===== src/rtl/ti_pkg.sv =====
// Shared types, payload mode encodings and parameter checks for the payload gate.
package ti_pkg;

    typedef enum logic [1:0] {
        StIdle,
        StCount,
        StFired,
        StDone
    } state_e;

    localparam int unsigned MODE_FORCE0 = 0;
    localparam int unsigned MODE_INVERT = 1;
    localparam int unsigned MODE_FORCE1 = 2;

    // The threshold has to be reachable by the counter without wrapping.
    function automatic bit thresh_ok(input int unsigned thresh, input int unsigned cnt_w);
        longint unsigned max_cnt;
        max_cnt = (64'd1 << cnt_w) - 64'd1;
        return (thresh >= 1) && (64'(thresh) <= max_cnt);
    endfunction

endpackage


===== src/rtl/ti_trig_cnt.sv =====
// Trigger event counter and fired-duration counter with the IDLE/COUNT/FIRED/DONE sequence.
module ti_trig_cnt
    import ti_pkg::*;
#(
    parameter int unsigned CNT_W  = 8,
    parameter int unsigned THRESH = 5,
    parameter int unsigned DUR    = 0
) (
    input  logic             clk,
    input  logic             rst_n,
    input  logic             trig_evt,
    input  logic             clr,
    output logic [CNT_W-1:0] cnt,
    output logic             fired,
    output logic             active
);

    localparam int unsigned      DUR_W    = (DUR == 0) ? 1 : $clog2(DUR + 1);
    localparam logic [DUR_W-1:0] DUR_LAST = DUR_W'((DUR == 0) ? 0 : DUR - 1);
    localparam logic [CNT_W:0]   THRESH_X = (CNT_W + 1)'(THRESH);

    state_e           state;
    logic [DUR_W-1:0] dur;
    logic [CNT_W:0]   cnt_inc;

    assign cnt_inc = {1'b0, cnt} + (CNT_W + 1)'(1);

    // The threshold-reaching event gates its own cycle; DONE ignores events and clr wins.
    always_comb begin
        active = 1'b0;
        if (!clr) begin
            active = (state == StFired) ||
                     (trig_evt && (state != StDone) && (cnt_inc >= THRESH_X));
        end
    end

    always_ff @(posedge clk or negedge rst_n) begin
        if (!rst_n) begin
            state <= StIdle;
            cnt   <= '0;
            dur   <= '0;
            fired <= 1'b0;
        end else if (clr) begin
            state <= StIdle;
            cnt   <= '0;
            dur   <= '0;
            fired <= 1'b0;
        end else begin
            case (state)
                StIdle: begin
                    if (trig_evt) begin
                        cnt <= CNT_W'(1);
                        if (THRESH == 1) begin
                            state <= StFired;
                            dur   <= '0;
                            fired <= 1'b1;
                        end else begin
                            state <= StCount;
                        end
                    end
                end
                StCount: begin
                    if (trig_evt) begin
                        cnt <= cnt_inc[CNT_W-1:0];
                        if (cnt_inc == THRESH_X) begin
                            state <= StFired;
                            dur   <= '0;
                            fired <= 1'b1;
                        end
                    end
                end
                StFired: begin
                    if (DUR != 0) begin
                        if (dur == DUR_LAST) begin
                            state <= StDone;
                            cnt   <= '0;
                            dur   <= '0;
                            fired <= 1'b0;
                        end else begin
                            dur <= dur + DUR_W'(1);
                        end
                    end
                end
                StDone: begin
                    state <= StIdle;
                end
                default: begin
                    state <= StIdle;
                    fired <= 1'b0;
                end
            endcase
        end
    end

endmodule


===== src/rtl/ti_payload_gate.sv =====
// Counts trigger events and, once the threshold is reached, applies a masked payload
// to the registered copy of the host outputs.
module ti_payload_gate
    import ti_pkg::*;
#(
    parameter int unsigned N_OUT  = 39,
    parameter int unsigned CNT_W  = 8,
    parameter int unsigned THRESH = 5,
    parameter int unsigned MODE   = 0,
    parameter int unsigned DUR    = 0
) (
    input  logic             clk,
    input  logic             rst_n,
    input  logic [N_OUT-1:0] fn_out,
    input  logic             trig_evt,
    input  logic [N_OUT-1:0] pay_mask,
    input  logic             clr,
    output logic [N_OUT-1:0] y,
    output logic             fired,
    output logic [CNT_W-1:0] cnt
);

    if (!thresh_ok(THRESH, CNT_W)) begin : g_thresh_check
        $error("THRESH must lie in 1 .. 2**CNT_W-1");
    end

    logic             active;
    logic [N_OUT-1:0] payload;

    ti_trig_cnt #(
        .CNT_W  (CNT_W),
        .THRESH (THRESH),
        .DUR    (DUR)
    ) u_trig_cnt (
        .clk      (clk),
        .rst_n    (rst_n),
        .trig_evt (trig_evt),
        .clr      (clr),
        .cnt      (cnt),
        .fired    (fired),
        .active   (active)
    );

    always_comb begin
        payload = fn_out;
        if (MODE == MODE_FORCE0) begin
            payload = fn_out & ~pay_mask;
        end else if (MODE == MODE_INVERT) begin
            payload = fn_out ^ pay_mask;
        end else if (MODE == MODE_FORCE1) begin
            payload = fn_out | pay_mask;
        end
    end

    always_ff @(posedge clk or negedge rst_n) begin
        if (!rst_n) begin
            y <= '0;
        end else begin
            y <= active ? payload : fn_out;
        end
    end

endmodule


===== config.mk =====
export PLATFORM = asap7
export DESIGN_NAME = ti_payload_gate
export DESIGN_NICKNAME = d
export VERILOG_FILES = /design/src/rtl/ti_pkg.sv /design/src/rtl/ti_trig_cnt.sv /design/src/rtl/ti_payload_gate.sv
export SDC_FILE = /design/constraint.sdc
export NUM_CORES = 1
export LEC_CHECK = 0
export BUFFER_PORTS_ARGS = -buffer_cell BUFx2_ASAP7_75t_R
export CORE_UTILIZATION = 40
export CORNER = WC
export CTS_BUF_LIST = BUFx2_ASAP7_75t_R BUFx4_ASAP7_75t_R BUFx8_ASAP7_75t_R
export DETAILED_ROUTE_END_ITERATION = 8
export HOLD_SLACK_MARGIN = 15.0
export PLACE_DENSITY = 0.74
export SLEW_MARGIN = 20
export SYNTH_ARGS = -nofsm -noshare
export SYNTH_HDL_FRONTEND = slang
export SYNTH_SLANG_ARGS = --single-unit

===== constraint.sdc =====
# times in ps, capacitances in fF
create_clock -name clk -period 330 [get_ports clk]
set_input_delay 33 -clock clk [delete_from_list [all_inputs] [get_ports clk]]
set_output_delay 33 -clock clk [all_outputs]
set_load 5 [all_outputs]

===== asap7_excerpts/config.mk =====
# Excerpt of asap7/config.mk
# A value set with ?= is a default, which the design's own settings replace.
export DONT_USE_CELLS          = *x1p*_ASAP7* *xp*_ASAP7*
export DONT_USE_CELLS          += SDF* ICG*
export IO_PLACER_H             ?= M4
export IO_PLACER_V             ?= M5
export MIN_ROUTING_LAYER       ?= M2
export MIN_CLK_ROUTING_LAYER   ?= M4
export MAX_ROUTING_LAYER       ?= M7

===== asap7_excerpts/tech.lef =====
# Excerpt of asap7/lef/asap7_tech_1x_201209.lef
LAYER M2
  TYPE ROUTING ;
  DIRECTION HORIZONTAL ;
  WIDTH 0.018 ;
  PITCH 0.045 0.036 ;
END M2
LAYER M3
  TYPE ROUTING ;
  DIRECTION VERTICAL ;
  PITCH 0.036 ;
  WIDTH 0.018 ;
END M3
LAYER M4
  TYPE ROUTING ;
  DIRECTION HORIZONTAL ;
  PITCH 0.048 ;
  WIDTH 0.024 ;
END M4
LAYER M5
  TYPE ROUTING ;
  DIRECTION VERTICAL ;
  PITCH 0.048 ;
  WIDTH 0.024 ;
END M5
LAYER M6
  TYPE ROUTING ;
  DIRECTION HORIZONTAL ;
  PITCH 0.064 ;
  WIDTH 0.032 ;
END M6
LAYER M7
  TYPE ROUTING ;
  DIRECTION VERTICAL ;
  PITCH 0.064 ;
  WIDTH 0.032 ;
  TYPE ROUTING ;
  DIRECTION VERTICAL ;
END M7
# Excerpt of asap7/lef/asap7sc7p5t_28_R_1x_220121a.lef
SITE asap7sc7p5t
  CLASS CORE ;
  SIZE 0.054 BY 0.270 ;
END asap7sc7p5t

===== asap7_excerpts/setRC.tcl =====
# Excerpt of asap7/setRC.tcl
# kohm/um and fF/um, for estimates until the routed wires are extracted.
set_layer_rc -layer M2 -resistance 4.62311E-02 -capacitance 1.84542E-01
set_layer_rc -layer M3 -resistance 3.63251E-02 -capacitance 1.53955E-01
set_layer_rc -layer M4 -resistance 2.03083E-02 -capacitance 1.89434E-01
set_layer_rc -layer M5 -resistance 1.93005E-02 -capacitance 1.71593E-01
set_layer_rc -layer M6 -resistance 1.18619E-02 -capacitance 1.76146E-01
set_layer_rc -layer M7 -resistance 1.25311E-02 -capacitance 1.47030E-01
set_wire_rc -signal -resistance 3.23151E-02 -capacitance 1.73323E-01
set_wire_rc -clock -resistance 5.13971E-02 -capacitance 1.44549E-01

===== asap7_excerpts/cells.lib =====
/* Excerpt of the cell library that the flow read, with its values unchanged. Cells: for some kinds
   of gate, the type with the most instances after synthesis of the first run. It also covers part
   of the worst setup path after layout of the first run. Some of that path's arcs have their delay
   table, with only the index points near the path's slews and loads. Further tables are examples,
   with their first few index points only. Units and nominal conditions, the same in each file, are
   given once. Other cells, attributes and tables are omitted. */
/* asap7/lib/NLDM/asap7sc7p5t_AO_RVT_SS_nldm_211120.lib.gz */
library (asap7sc7p5t_AO_RVT_SS_nldm_211120) {
  delay_model : table_lookup;
  capacitive_load_unit (1,ff);
  leakage_power_unit : "1pW";
  time_unit : "1ps";
  voltage_unit : "1V";
  nom_temperature : 100;
  nom_voltage : 0.63;
  operating_conditions (PVT_0P63V_100C) {
    process : 1;
    temperature : 100;
    voltage : 0.63;
  }
  lu_table_template (delay_template_7x7_x1) {
    variable_1 : input_net_transition;
    variable_2 : total_output_net_capacitance;
  }
  cell (AO21x1_ASAP7_75t_R) {
    area : 0.08748;
    leakage_power () {
      value : 1595.57;
    }
    pin (Y) {
      direction : output;
      function : "(A1 * A2) + (B)";
    }
    pin (A1) {
      direction : input;
      capacitance : 0.514506;
    }
    pin (A2) {
      direction : input;
      capacitance : 0.528252;
    }
    pin (B) {
      direction : input;
      capacitance : 0.529141;
    }
  }
  cell (AOI21x1_ASAP7_75t_R) {
    area : 0.11664;
    pin (Y) {
      direction : output;
      function : "(!A1 * !B) + (!A2 * !B)";
      timing () {
        related_pin : "A2";
        timing_sense : negative_unate;
        timing_type : combinational;
        cell_fall (delay_template_7x7_x1) {
          index_1 ("40, 80, 160");
          index_2 ("0.36, 0.72, 1.44, 2.88");
          values ( \
            "16.4604, 18.6395, 22.541, 29.6529", \
            "21.5378, 24.4208, 29.4276, 37.9724", \
            "28.1903, 32.1549, 38.9554, 50.2978" \
          );
        }
      }
    }
    pin (A1) {
      direction : input;
      capacitance : 1.02945;
    }
    pin (A2) {
      direction : input;
      capacitance : 0.885352;
    }
    pin (B) {
      direction : input;
      capacitance : 1.06635;
    }
  }
}
/* asap7/lib/NLDM/asap7sc7p5t_INVBUF_RVT_SS_nldm_220122.lib.gz */
library (asap7sc7p5t_INVBUF_RVT_SS_nldm_211120) {
  lu_table_template (delay_template_7x7_x1) {
    variable_1 : input_net_transition;
    variable_2 : total_output_net_capacitance;
  }
  cell (BUFx3_ASAP7_75t_R) {
    area : 0.08748;
    pin (Y) {
      direction : output;
      function : "A";
      timing () {
        related_pin : "A";
        timing_sense : positive_unate;
        timing_type : combinational;
        cell_rise (delay_template_7x7_x1) {
          index_1 ("40, 80");
          index_2 ("2.88, 5.76, 11.52, 23.04");
          values ( \
            "37.6256, 44.2903, 56.9299, 81.7746", \
            "47.4832, 54.324, 67.0602, 91.8163" \
          );
        }
      }
    }
    pin (A) {
      direction : input;
      capacitance : 0.587707;
    }
  }
  cell (INVx1_ASAP7_75t_R) {
    area : 0.04374;
    leakage_power () {
      value : 707.158;
    }
    pin (Y) {
      direction : output;
      function : "!A";
    }
    pin (A) {
      direction : input;
      capacitance : 0.578766;
    }
  }
}
/* asap7/lib/NLDM/asap7sc7p5t_OA_RVT_SS_nldm_211120.lib.gz */
library (asap7sc7p5t_OA_RVT_SS_nldm_211120) {
  lu_table_template (delay_template_7x7_x1) {
    variable_1 : input_net_transition;
    variable_2 : total_output_net_capacitance;
  }
  cell (OA21x2_ASAP7_75t_R) {
    area : 0.10206;
    leakage_power () {
      value : 2495.68;
    }
    pin (Y) {
      direction : output;
      function : "(A1 * B) + (A2 * B)";
      timing () {
        related_pin : "A2";
        timing_sense : positive_unate;
        timing_type : combinational;
        cell_rise (delay_template_7x7_x1) {
          index_1 ("40, 80");
          index_2 ("1.44, 2.88");
          values ( \
            "40.7443, 46.4653", \
            "50.5105, 56.3339" \
          );
        }
      }
    }
    pin (A1) {
      direction : input;
      capacitance : 0.513005;
    }
    pin (A2) {
      direction : input;
      capacitance : 0.542924;
    }
    pin (B) {
      direction : input;
      capacitance : 0.531608;
    }
  }
  cell (OAI21x1_ASAP7_75t_R) {
    area : 0.11664;
    pin (Y) {
      direction : output;
      function : "(!A1 * !A2) + (!B)";
      timing () {
        related_pin : "A2";
        timing_sense : negative_unate;
        timing_type : combinational;
        cell_rise (delay_template_7x7_x1) {
          index_1 ("20, 40, 80");
          index_2 ("1.44, 2.88, 5.76");
          values ( \
            "23.5581, 32.7193, 51.0865", \
            "28.2691, 37.8724, 56.1437", \
            "35.1494, 46.5346, 66.335" \
          );
        }
      }
    }
    pin (A1) {
      direction : input;
      capacitance : 1.02824;
    }
    pin (A2) {
      direction : input;
      capacitance : 0.874367;
    }
    pin (B) {
      direction : input;
      capacitance : 1.16756;
    }
  }
}
/* asap7/lib/NLDM/asap7sc7p5t_SEQ_RVT_SS_nldm_220123.lib */
library (asap7sc7p5t_SEQ_RVT_SS_nldm_220123) {
  lu_table_template (delay_template_7x7) {
    variable_1 : input_net_transition;
    variable_2 : total_output_net_capacitance;
  }
  power_lut_template (passive_power_template_7x1) {
    variable_1 : input_transition_time;
  }
  cell (DFFASRHQNx1_ASAP7_75t_R) {
    area : 0.37908;
    leakage_power () {
      value : 4004.39;
    }
    pin (QN) {
      direction : output;
      function : "IQN";
      timing () {
        related_pin : "CLK";
        timing_sense : non_unate;
        timing_type : rising_edge;
        cell_rise (delay_template_7x7) {
          index_1 ("40, 80, 160");
          index_2 ("1.44, 2.88");
          values ( \
            "96.0466, 109.524", \
            "106.946, 120.426", \
            "122.371, 135.837" \
          );
        }
      }
    }
    pin (CLK) {
      direction : input;
      capacitance : 0.433982;
      internal_power () {
        when : "(!D * !RESETN * !SETN * !QN)";
        rise_power (passive_power_template_7x1) {
          index_1 ("5, 10");
          values ( \
            "0.212268, 0.210696" \
          );
        }
      }
    }
    pin (D) {
      direction : input;
      capacitance : 0.527811;
    }
    pin (RESETN) {
      direction : input;
      capacitance : 0.704025;
    }
    pin (SETN) {
      direction : input;
      capacitance : 1.02641;
    }
    ff (IQN,IQNN) {
      clear : "!SETN";
      clocked_on : "CLK";
      next_state : "!D";
      preset : "!RESETN";
    }
  }
}
/* asap7/lib/NLDM/asap7sc7p5t_SIMPLE_RVT_SS_nldm_211120.lib.gz */
library (asap7sc7p5t_SIMPLE_RVT_SS_nldm_211120) {
  lu_table_template (delay_template_7x7_x1) {
    variable_1 : input_net_transition;
    variable_2 : total_output_net_capacitance;
  }
  cell (AND3x1_ASAP7_75t_R) {
    area : 0.08748;
    leakage_power () {
      value : 1507.8;
    }
    pin (Y) {
      direction : output;
      function : "(A * B * C)";
    }
    pin (A) {
      direction : input;
      capacitance : 0.548668;
    }
    pin (B) {
      direction : input;
      capacitance : 0.511133;
    }
    pin (C) {
      direction : input;
      capacitance : 0.510343;
    }
  }
  cell (AND5x1_ASAP7_75t_R) {
    area : 0.11664;
    pin (Y) {
      direction : output;
      function : "(A * B * C * D * E)";
      timing () {
        related_pin : "A";
        timing_sense : positive_unate;
        timing_type : combinational;
        cell_rise (delay_template_7x7_x1) {
          index_1 ("40, 80");
          index_2 ("5.76, 11.52, 23.04");
          values ( \
            "92.9698, 130.766, 204.685", \
            "103.052, 140.857, 214.813" \
          );
        }
      }
    }
    pin (A) {
      direction : input;
      capacitance : 0.481024;
    }
    pin (B) {
      direction : input;
      capacitance : 0.433086;
    }
    pin (C) {
      direction : input;
      capacitance : 0.431762;
    }
    pin (D) {
      direction : input;
      capacitance : 0.431474;
    }
    pin (E) {
      direction : input;
      capacitance : 0.469494;
    }
  }
}

# == Use of the excerpt's cells after synthesis of the first run ==
# synth_cell_usage
lib_cell,count,area_um2
INVx1,89,3.893
DFFASRHQNx1,50,18.954
OA21x2,46,4.695
AO21x1,6,0.525
OAI21x1,5,0.583
AND3x1,4,0.350
AOI21x1,3,0.350
AND5x1,1,0.117
BUFx3,1,0.087
types not in the excerpt (14),25,2.508
all cells,230,32.061

# == Worst setup path after layout of the first run, arc by arc ==
# With extracted wires. A load is pins plus wire; the timer also models wire resistance, so a delay can differ from the table's value at that load.
# layout_path_start
path_kind,register to register
launch_clk_at_ps,83.3
# layout_arcs
lib_cell,pins,edge_in_out,input_wire_delay_ps,input_transition_ps,output_load_fF,arc_delay_ps
DFFASRHQNx1,CLK->QN,rise->rise,0.0,66.8,2.49,113.1
AND5x1,A->Y,rise->rise,0.1,57.2,2.05,72.9
AOI21x1,A2->Y,rise->fall,0.4,43.5,1.06,21.0
OAI21x1,A2->Y,fall->rise,0.1,25.3,1.81,27.1
BUFx3,A->Y,rise->rise,0.1,40.0,9.23,50.7
OA21x2,A2->Y,rise->rise,2.4,53.2,0.95,42.0
# layout_capture
arrival_time_ps,413.2
required_ps,389.2
path_slack_ps,-24.0

==> results of run 1 <==
==> cell families after synthesis <==
family	Yosys count	share of synthesized area, %
other cells	1	0.136
compound gates	63	20.4
buf+inv	95	14.4
flops	50	59.1
simple gates	21	6.00
==> through the flow <==
| step | TNS (ps) | worst slack, ps | cells |
|---|---|---|---|
| finish | -891 | -24.0 | 723 |
| global route | -1418 | -36.2 | 723 |
| CTS | -605 | -17.5 | 599 |
| detailed placement | -850 | -21.7 | 486 |
| global placement | -577 | -14.2 | 486 |
| floorplan | -771 | -41.5 | 279 |
==> worst min-delay path, cell delays in order <==
cell and delay (ps):
BUFx2 24, BUFx2 27, BUFx2 27, OA21x2 24
==> worst max-delay path by stage <==
| stage | end | slack [ps] |
|---|---|---|
| 2_1_floorplan | u_trig_cnt.cnt[7]$_DFFE_PN0P_ | -42 |
| 3_3_place_gp | y[11]$_DFF_PN0_ | -14 |
| 3_5_place_dp | y[13]$_DFF_PN0_ | -22 |
| 4_1_cts | y[13]$_DFF_PN0_ | -17 |
| 5_1_grt | y[34]$_DFF_PN0_ | -36 |
| 6_report | y[30]$_DFF_PN0_ | -24 |
==> layout make-up <==
cell class	count	area [µm²]	area share, %
Timing Repair Buffer	378	28.0	43.5
Sequential cell	50	19.0	29.5
Multi-Input combinational cell	84	8.53	13.3
Tie cell	50	2.19	3.40
Clock buffer	7	0.714	1.11
Inverter	89	3.98	6.19
Tap cell	64	1.87	2.90
Clock inverter	1	0.102	0.159
==> registers in the layout (all words and copies together), names as in the netlist <==
register / flops
u_trig_cnt.state: 2
y: 39
u_trig_cnt.cnt: 8
u_trig_cnt.fired: 1
==> Yosys cell counts, types with 3 or more instances <==
cell,n,area (µm²)
OA21x2,46,4.69
DFFASRHQNx1,50,19.0
OR3x1,4,0.350
NOR2x1,3,0.262
AND3x1,4,0.350
AOI21x1,3,0.350
OAI21x1,5,0.583
AND2x2,3,0.262
INVx1,89,3.89
BUFx2,3,0.219
OR4x1,3,0.306
AO21x1,6,0.525
==> what timing repair did <==
item,CTS,global route
setup buffers,4,3
gates resized for setup,17,8
pin swaps,0,4
hold endpoints to repair,94,39
endpoints found under the setup margin,51,54
hold buffers,101,121
==> report_power, final <==
part | switching [mW] | leakage, nW | internal [mW]
Combinational | 0.0556 | 557 | 0.0632
Clock | 0.0444 | 13.1 | 0.0300
Sequential | 0.00333 | 117 | 0.115
Total | 0.103 | 687 | 0.208
==> routing by layer <==
| layer | vias up | wire length (µm) | global-route usage, % |
|---|---|---|---|
| M4 | 87 | 97 | 3.22 |
| M2 | 1918 | 311 | 15.1 |
| M5 | 0 | 85 | 5.24 |
| M3 | 264 | 601 | 19.1 |
| M1 | 1485 | - | - |
| M7 | - | 0 | 0 |
| M6 | 0 | 0 | 0 |
==> metrics, run 1 <==
outcome=finished, violations left; failing checks=setup timing; register area share after synthesis=59.1%; HPWL Detailed=596 µm; CTS clk-pin slew, worst paths=68 ps; Final GP Congestion=0.536; Vias per Instance=5.19; Antenna Cells=0; Worst EP arrival=413 ps; Antenna Nets Post-Route=0; design area=64.3 µm²; first-pass GRT wire length=1.36 mm; Via Count=3754; crit-path cells=AND5x1 -> AOI21x1 -> OAI21x1 -> BUFx3 -> OA21x2; FILL cells=333; Mean Syn Cell Area=0.139 µm²; Primary FF master, synth=DFFASRHQNx1; Critical path origin=u_trig_cnt.cnt[3]$_DFFE_PN0P_; post-route worst setup slack=-24.0 ps; cells after synthesis=230; CP max stage delay=113 ps; Hold Slack=13.5 ps; Die Span Y=11.0 µm; CTS Buffer Depth=2; drt pass-1 iters=4; min-delay src=fn_out[37]; nets@finish=740; Tmin final=354 ps; drt first-iter violations=117; Syn Std Cell Area=32.1 µm²; worst endpoint required time=389 ps; Placement Cell Area=46.4 µm²; warnings from Yosys=1; Slowest cell on crit path=DFFASRHQNx1; H-tree lvl count=2; final setup violation count=45; worst r2r src=u_trig_cnt.cnt[3]$_DFFE_PN0P_; Hold EP=y[37]$_DFF_PN0_; total CTS buffers=5; final hold violations=0; worst path bufs/invs=1; wire per inst=1.52 µm; CP startpoint kind=register; Total Wirelength=1.10 mm; Slew headroom=53.2%; CTS tree=built; Core Util, Final=83.6%; P per Cell Area=4850 nW/µm²; gr usage total=8.73%; Final Cycle Share=107%; grt ovf=0; Setup CP Type=reg2reg; IO buf count=129; CTS Root Buffer Type=BUFx2; RSZ-0062 raised after global routing=true; Worst R2R End=y[30]$_DFF_PN0_; Clock Latency Late Sink=84 ps; Max Fclk=2.82 GHz; R2R cell count=5; P&R area growth vs syn=101%; WP depth=5; hold path depth=4; asr flop ratio synth=100%; vias in the first global route=3204; Fin Clk Skew=8.46 ps; total power=0.312 mW; Setup crit end kind=register; commonest cells after routing, fill and taps aside=362 x BUFx2, 83 x INVx1, 50 x DFFASRHQNx1, 50 x TIEHIx1, 46 x OA21x2; Post-route DRC=0; max-slew violations=0; max_cap viols=0; Worst Path Max Fanout=13; Leakage=687 nW; #FFs+latches synth=50; die width=11.0 µm; commonest non-fill, non-tap cell in the layout=BUFx2; Tightest Hold Check Type=in2reg; Die Footprint=120 µm²; Core Box Area=77.0 µm²; Synth cell types=23; largest net degree at the start of global routing=51; worst ir drop on vdd=2.08 mV; share of layout cells above drive strength 1=67.5%; Initial Util=41.6%; row cnt=32; FF-to-FF setup slack=-24 ps; worst slew pin tran=150 ps; delay-heaviest family, CP=flip-flops; I/O pin count=130; CTS Sinks=50
Power figures use the tool's default switching activity.
==> run 2: changes to the inputs <==
CTS_CLUSTER_DIAMETER = 8   (was not set)
PLACE_DENSITY = 0.84   (was 0.74)
TNS_END_PERCENT = 50   (was not set)
==> run 2 against run 1 <==
The flow still finishes with violations (setup timing). Cell count is 2.4% lower. Critical path type unchanged. Sequential cell count stayed put. Critical path depth stayed put. Combinational power hardly changed. Largest cell class unchanged. Clock skew is 0.20 ps higher. First-iteration DRC count is 48% lower. Clock-buffer cell count stayed put. Register-to-register slack worse by 3 ps.
==> metrics, run 2 (synthesis gave the netlist of run 1 again) <==
CTS Buffer Depth=2; P per Cell Area=4710 nW/µm²; FILL cells=304; CTS clk-pin slew, worst paths=68 ps; Final Cycle Share=108%; Via Count=3717; Post-route DRC=0; Die Span Y=11.0 µm; wire per inst=1.65 µm; Final GP Congestion=0.544; grt ovf=0; CTS Sinks=50; Worst Path Max Fanout=3; CTS Root Buffer Type=BUFx2; Core Util, Final=82.2%; P&R area growth vs syn=97.4%; Tmin final=357 ps; vias in the first global route=3297; outcome=finished, violations left; delay-heaviest family, CP=simple AND/OR/NAND/NOR gates; drt first-iter violations=61; Slew headroom=41.0%; Antenna Nets Post-Route=0; Leakage=681 nW; worst ir drop on vdd=1.97 mV; R2R cell count=5; max reg flops=39; Fin Clk Skew=8.65 ps; Worst EP arrival=422 ps; register area=19.0 µm²; failing checks=setup timing; Multi-input gate area=8.51 µm²; I/O pin count=130; Regs by FF count=y: 39 flops, u_trig_cnt.cnt: 8 flops, u_trig_cnt.state: 2 flops; final hold violations=0; Max Fclk=2.80 GHz; gr usage total=9.66%; Die Footprint=120 µm²; row cnt=32; Slowest cell on crit path=DFFASRHQNx1; worst slew pin tran=189 ps; Worst R2R End=u_trig_cnt.cnt[7]$_DFFE_PN0P_; Setup crit end kind=register; Vias per Instance=5.26; RSZ-0062 raised after global routing=true; largest net degree at the start of global routing=29; Setup CP Type=reg2reg; first-pass GRT wire length=1.49 mm; worst endpoint required time=395 ps; Initial Util=41.6%; Tightest Hold Check Type=in2async; Clock Latency Late Sink=84 ps; IO buf count=129; largest reg by FF count=y; CTS tree=built; Total Wirelength=1.16 mm; FF-to-FF setup slack=-27 ps; max-slew violations=0; crit-path cells=BUFx3 -> OR4x1 -> OR4x1 -> OR3x1 -> OAI21x1; H-tree lvl count=2; total CTS buffers=5; CP most frequent cell=OR4x1; max_cap viols=0; total power=0.298 mW; nets@finish=723; CP max stage delay=110 ps; CP startpoint kind=register; commonest cells after routing, fill and taps aside=347 x BUFx2, 82 x INVx1, 50 x DFFASRHQNx1, 50 x TIEHIx1, 46 x OA21x2; commonest non-fill, non-tap cell in the layout=BUFx2; worst path bufs/invs=1; final setup violation count=46; HPWL Detailed=615 µm; post-route worst setup slack=-27.5 ps; Core Box Area=77.0 µm²; Antenna Cells=0; worst r2r src=u_trig_cnt.cnt[3]$_DFFE_PN0P_; share of layout cells above drive strength 1=66.7%; drt pass-1 iters=4; die width=11.0 µm
==> run 2: changes by cell type in the layout (fill, tap and decap cells not counted), moves of 2 or more <==
cell	before	now
BUFx2	362	347
BUFx3	18	11
INVx3	0	2
BUFx8	2	0
BUFx6f	2	9
==> run 2: layout make-up <==
cell class | count | area share [%]
tap | 64 | 2.95
sequential | 50 | 29.9
clock buffer | 7 | 0.806
inverter | 89 | 6.33
timing repair buffer | 361 | 42.9
multi-input combinational | 84 | 13.5
tie | 50 | 3.46
clock inverter | 1 | 0.115
==> run 2: worst max-delay path by stage <==
stage                                        from                       endpoint  slack (ps)  cells past startpoint
floorplan           u_trig_cnt.cnt[2]$_DFFE_PN0P_  u_trig_cnt.cnt[7]$_DFFE_PN0P_         -42                      4
global placement    u_trig_cnt.cnt[3]$_DFFE_PN0P_  u_trig_cnt.cnt[7]$_DFFE_PN0P_          -3                      4
detailed placement  u_trig_cnt.cnt[3]$_DFFE_PN0P_  u_trig_cnt.cnt[7]$_DFFE_PN0P_         -11                      4
CTS                 u_trig_cnt.cnt[3]$_DFFE_PN0P_                y[12]$_DFF_PN0_         -21                      5
global route        u_trig_cnt.cnt[3]$_DFFE_PN0P_  u_trig_cnt.cnt[7]$_DFFE_PN0P_         -33                      5
finish              u_trig_cnt.cnt[3]$_DFFE_PN0P_  u_trig_cnt.cnt[7]$_DFFE_PN0P_         -27                      5
==> run 2: stage by stage <==
step	hold slack, ps	instance area (µm²)	TNS [ps]	worst slack (ps)	std cells
floorplan	4.75	34.2	-847	-41.5	279
CTS	-28.0	54.7	-655	-20.6	597
global route	15.4	63.3	-1179	-33.5	706
finish	14.2	63.3	-758	-27.5	706
global placement	61.9	46.3	-41.8	-3.36	486
detailed placement	62.2	46.3	-292	-10.9	486
==> run 2: routing by layer <==
layer | track usage [%] | routed length (µm) | share of wire [%]
M2 | 17.4 | 325 | 28
M3 | 21.3 | 632 | 54
M4 | 3.79 | 121 | 10
M5 | 4.49 | 83 | 7.1
M6 | 0 | 0 | 0
M7 | 0 | 0 | 0
==> run 2: repair_timing <==
| action | 4_1_cts | 5_1_grt |
|---|---|---|
| gates resized for setup | 12 | 29 |
| hold endpoints to repair | 94 | 39 |
| pin swaps | 14 | 5 |
| endpoints found under the setup margin | 50 | 52 |
| setup buffers | 1 | 3 |
| cloned | 0 | 1 |
| hold buffers | 102 | 105 |
==> run 2: worst min-delay path: cells and delay by family <==
family	cells	cell delay [ps]
buf+inv	3	130
==> run 2: power by group <==
part | internal, mW | switching (mW)
Combinational | 0.0624 | 0.0562
Clock | 0.0179 | 0.0425
Sequential | 0.115 | 0.00353
==> run 3: changes to the inputs <==
PLACE_DENSITY = 0.82   (was 0.84)
clock period = 450 ps   (was 330 ps; I/O delays follow)
==> run 3 against run 2 <==
The run now ends clean. Critical path type unchanged. Routed wire length down 8.5%. Clock skew grew 2.0 ps. Largest power group unchanged. Clock-buffer cell count fell by 2. Global-route usage down 0.44 points. Register-to-register slack improved by 59 ps. Sequential share of layout area grew 2.9 points.
==> metrics, run 3 (synthesis gave the netlist of run 1 again) <==
outcome=finished, final reports clean; drt pass-1 iters=3; row cnt=32; CTS clk-pin slew, worst paths=68 ps; CTS Sinks=50; RSZ-0062 raised after global routing=false; P&R area growth vs syn=80.2%; first-pass GRT wire length=1.40 mm; IO buf count=129; Vias per Instance=5.34; Gate power share=37.2%; drt first-iter violations=82; Die Footprint=120 µm²; Final GP Congestion=0.539; HPWL Detailed=590 µm; Slew headroom=54.2%; CTS Buffer Depth=2; CP startpoint kind=register; NetSw=0.0745 mW; Total Wirelength=1.06 mm; Final Cycle Share=93.0%; placed cell count=471; nets@finish=661; total CTS buffers=5; Setup crit end kind=register; Regs by FF count=y: 39 flops, u_trig_cnt.cnt: 8 flops, u_trig_cnt.state: 2 flops; worst slew pin tran=147 ps; die width=11.0 µm; Setup CP Type=reg2reg; Antenna Nets Post-Route=0; sw frac=35.5%; Post-route DRC=0; commonest non-fill, non-tap cell in the layout=BUFx2; worst endpoint required time=511 ps; Clock Latency Late Sink=88 ps; Clock power frac=21.1%; dpl ws=74.2 ps; Tightest Hold Check Type=in2async; largest reg by FF count=y; CTS Root Buffer Type=BUFx2; vias in the first global route=3184; CTS tree=built; Sequential Power Share=41.7%; commonest cells after routing, fill and taps aside=302 x BUFx2, 89 x INVx1, 50 x DFFASRHQNx1, 50 x TIEHIx1, 46 x OA21x2; Via Count=3433; wire per inst=1.65 µm; max_cap viols=0; max-slew violations=0; H-tree lvl count=2; Antenna Cells=0; Die Span Y=11.0 µm; Worst Path Max Fanout=39; Core Box Area=77.0 µm²; Final Instance Count excl. Fillers=643; Pint=0.134 mW; worst ir drop on vdd=1.35 mV; P per Cell Area=3630 nW/µm²; Worst EP arrival=479 ps; final setup TNS=0 ps; Fin Clk Skew=10.7 ps; grt ovf=0; I/O pin count=130; largest net degree at the start of global routing=40; final setup violation count=0; Tmin final=418 ps; gr usage total=9.22%; final hold violations=0; Leakage=572 nW; post-route worst setup slack=31.5 ps; max reg flops=39; Max Fclk=2.39 GHz; share of layout cells above drive strength 1=61.7%; Initial Util=41.6%
-- run 3: cell types whose count changed in the layout (fill, tap and decap cells not counted), sizes merged --
cell	before	now
BUF	368	304
INV	90	91
-- run 3: area by class of cell --
| type | count | area, µm² |
|---|---|---|
| repair buffers | 299 | 21.9 |
| fillers | 366 | 19.2 |
| flip-flops and latches | 50 | 19.0 |
| multi-input cells | 84 | 8.46 |
| inverters | 89 | 3.89 |
| tie cells | 50 | 2.19 |
| well taps | 64 | 1.87 |
| clock buffers | 5 | 0.365 |
| clock inverters | 2 | 0.175 |
-- run 3: repair_timing --
item / in CTS / in global routing
gates resized for setup: 0 / 0
setup buffers: 0 / 0
hold endpoints to repair: 74 / 74
hold buffers: 102 / 63
-- run 3: path summary, 6_finish.rpt --
path / from / to / slack, ps / depth (start not counted)
hold reg to reg: u_trig_cnt.cnt[7]$_DFFE_PN0P_ / u_trig_cnt.cnt[7]$_DFFE_PN0P_ / 89 / 1
max in group asynchronous: rst_n / y[9]$_DFF_PN0_ / 293 / 5
hold / removal: rst_n / u_trig_cnt.cnt[0]$_DFFE_PN0P_ / 19 / 4
min in group clk: pay_mask[24] / y[24]$_DFF_PN0_ / 31 / 5
setup / recovery: u_trig_cnt.cnt[3]$_DFFE_PN0P_ / y[36]$_DFF_PN0_ / 32 / 6
setup reg to reg: u_trig_cnt.cnt[3]$_DFFE_PN0P_ / y[36]$_DFF_PN0_ / 32 / 6
-- run 3: per-stage QoR --
| step | hold WS, ps | utilization [%] | power [mW] | cell area, µm² |
|---|---|---|---|---|
| final | 18.7 | 75.1 | 0.210 | 57.8 |
| after global routing | 14.0 | 75.1 | 0.216 | 57.8 |
| after CTS | -32.0 | 69.1 | 0.199 | 53.2 |
| after detailed placement | 74.2 | 58.7 | 0.145 | 45.2 |
| after global placement | 74.0 | 58.7 | 0.144 | 45.2 |
| after floorplan | 16.8 | - | 0.124 | 34.2 |
-- run 3: routing by layer --
layer  global-route usage [%]  up-vias  routed length [µm]
M2                       15.9     1751                 282
M3                       20.8      262                 595
M4                       2.79       94                  97
M7                          0        -                   0
M5                       5.35        0                  88
M1                          -     1326                   -
M6                          0        0                   0
-- run 3: power groups by stage --
stage	logic, mW	registers, mW	clock network (mW)
global route	0.0810	0.0878	0.0476
floorplan	0.0344	0.0900	0
finish	0.0779	0.0874	0.0443
CTS	0.0683	0.0871	0.0440
global placement	0.0550	0.0894	0
detailed placement	0.0556	0.0895	0
-- run 3: worst max-delay path: stages (launching register included) --
cell and delay (ps):
DFFASRHQNx1 122, AND5x1 75, AOI21x1 20, OAI21x1 20, BUFx5 68, OA21x2 51
BUFx2 27
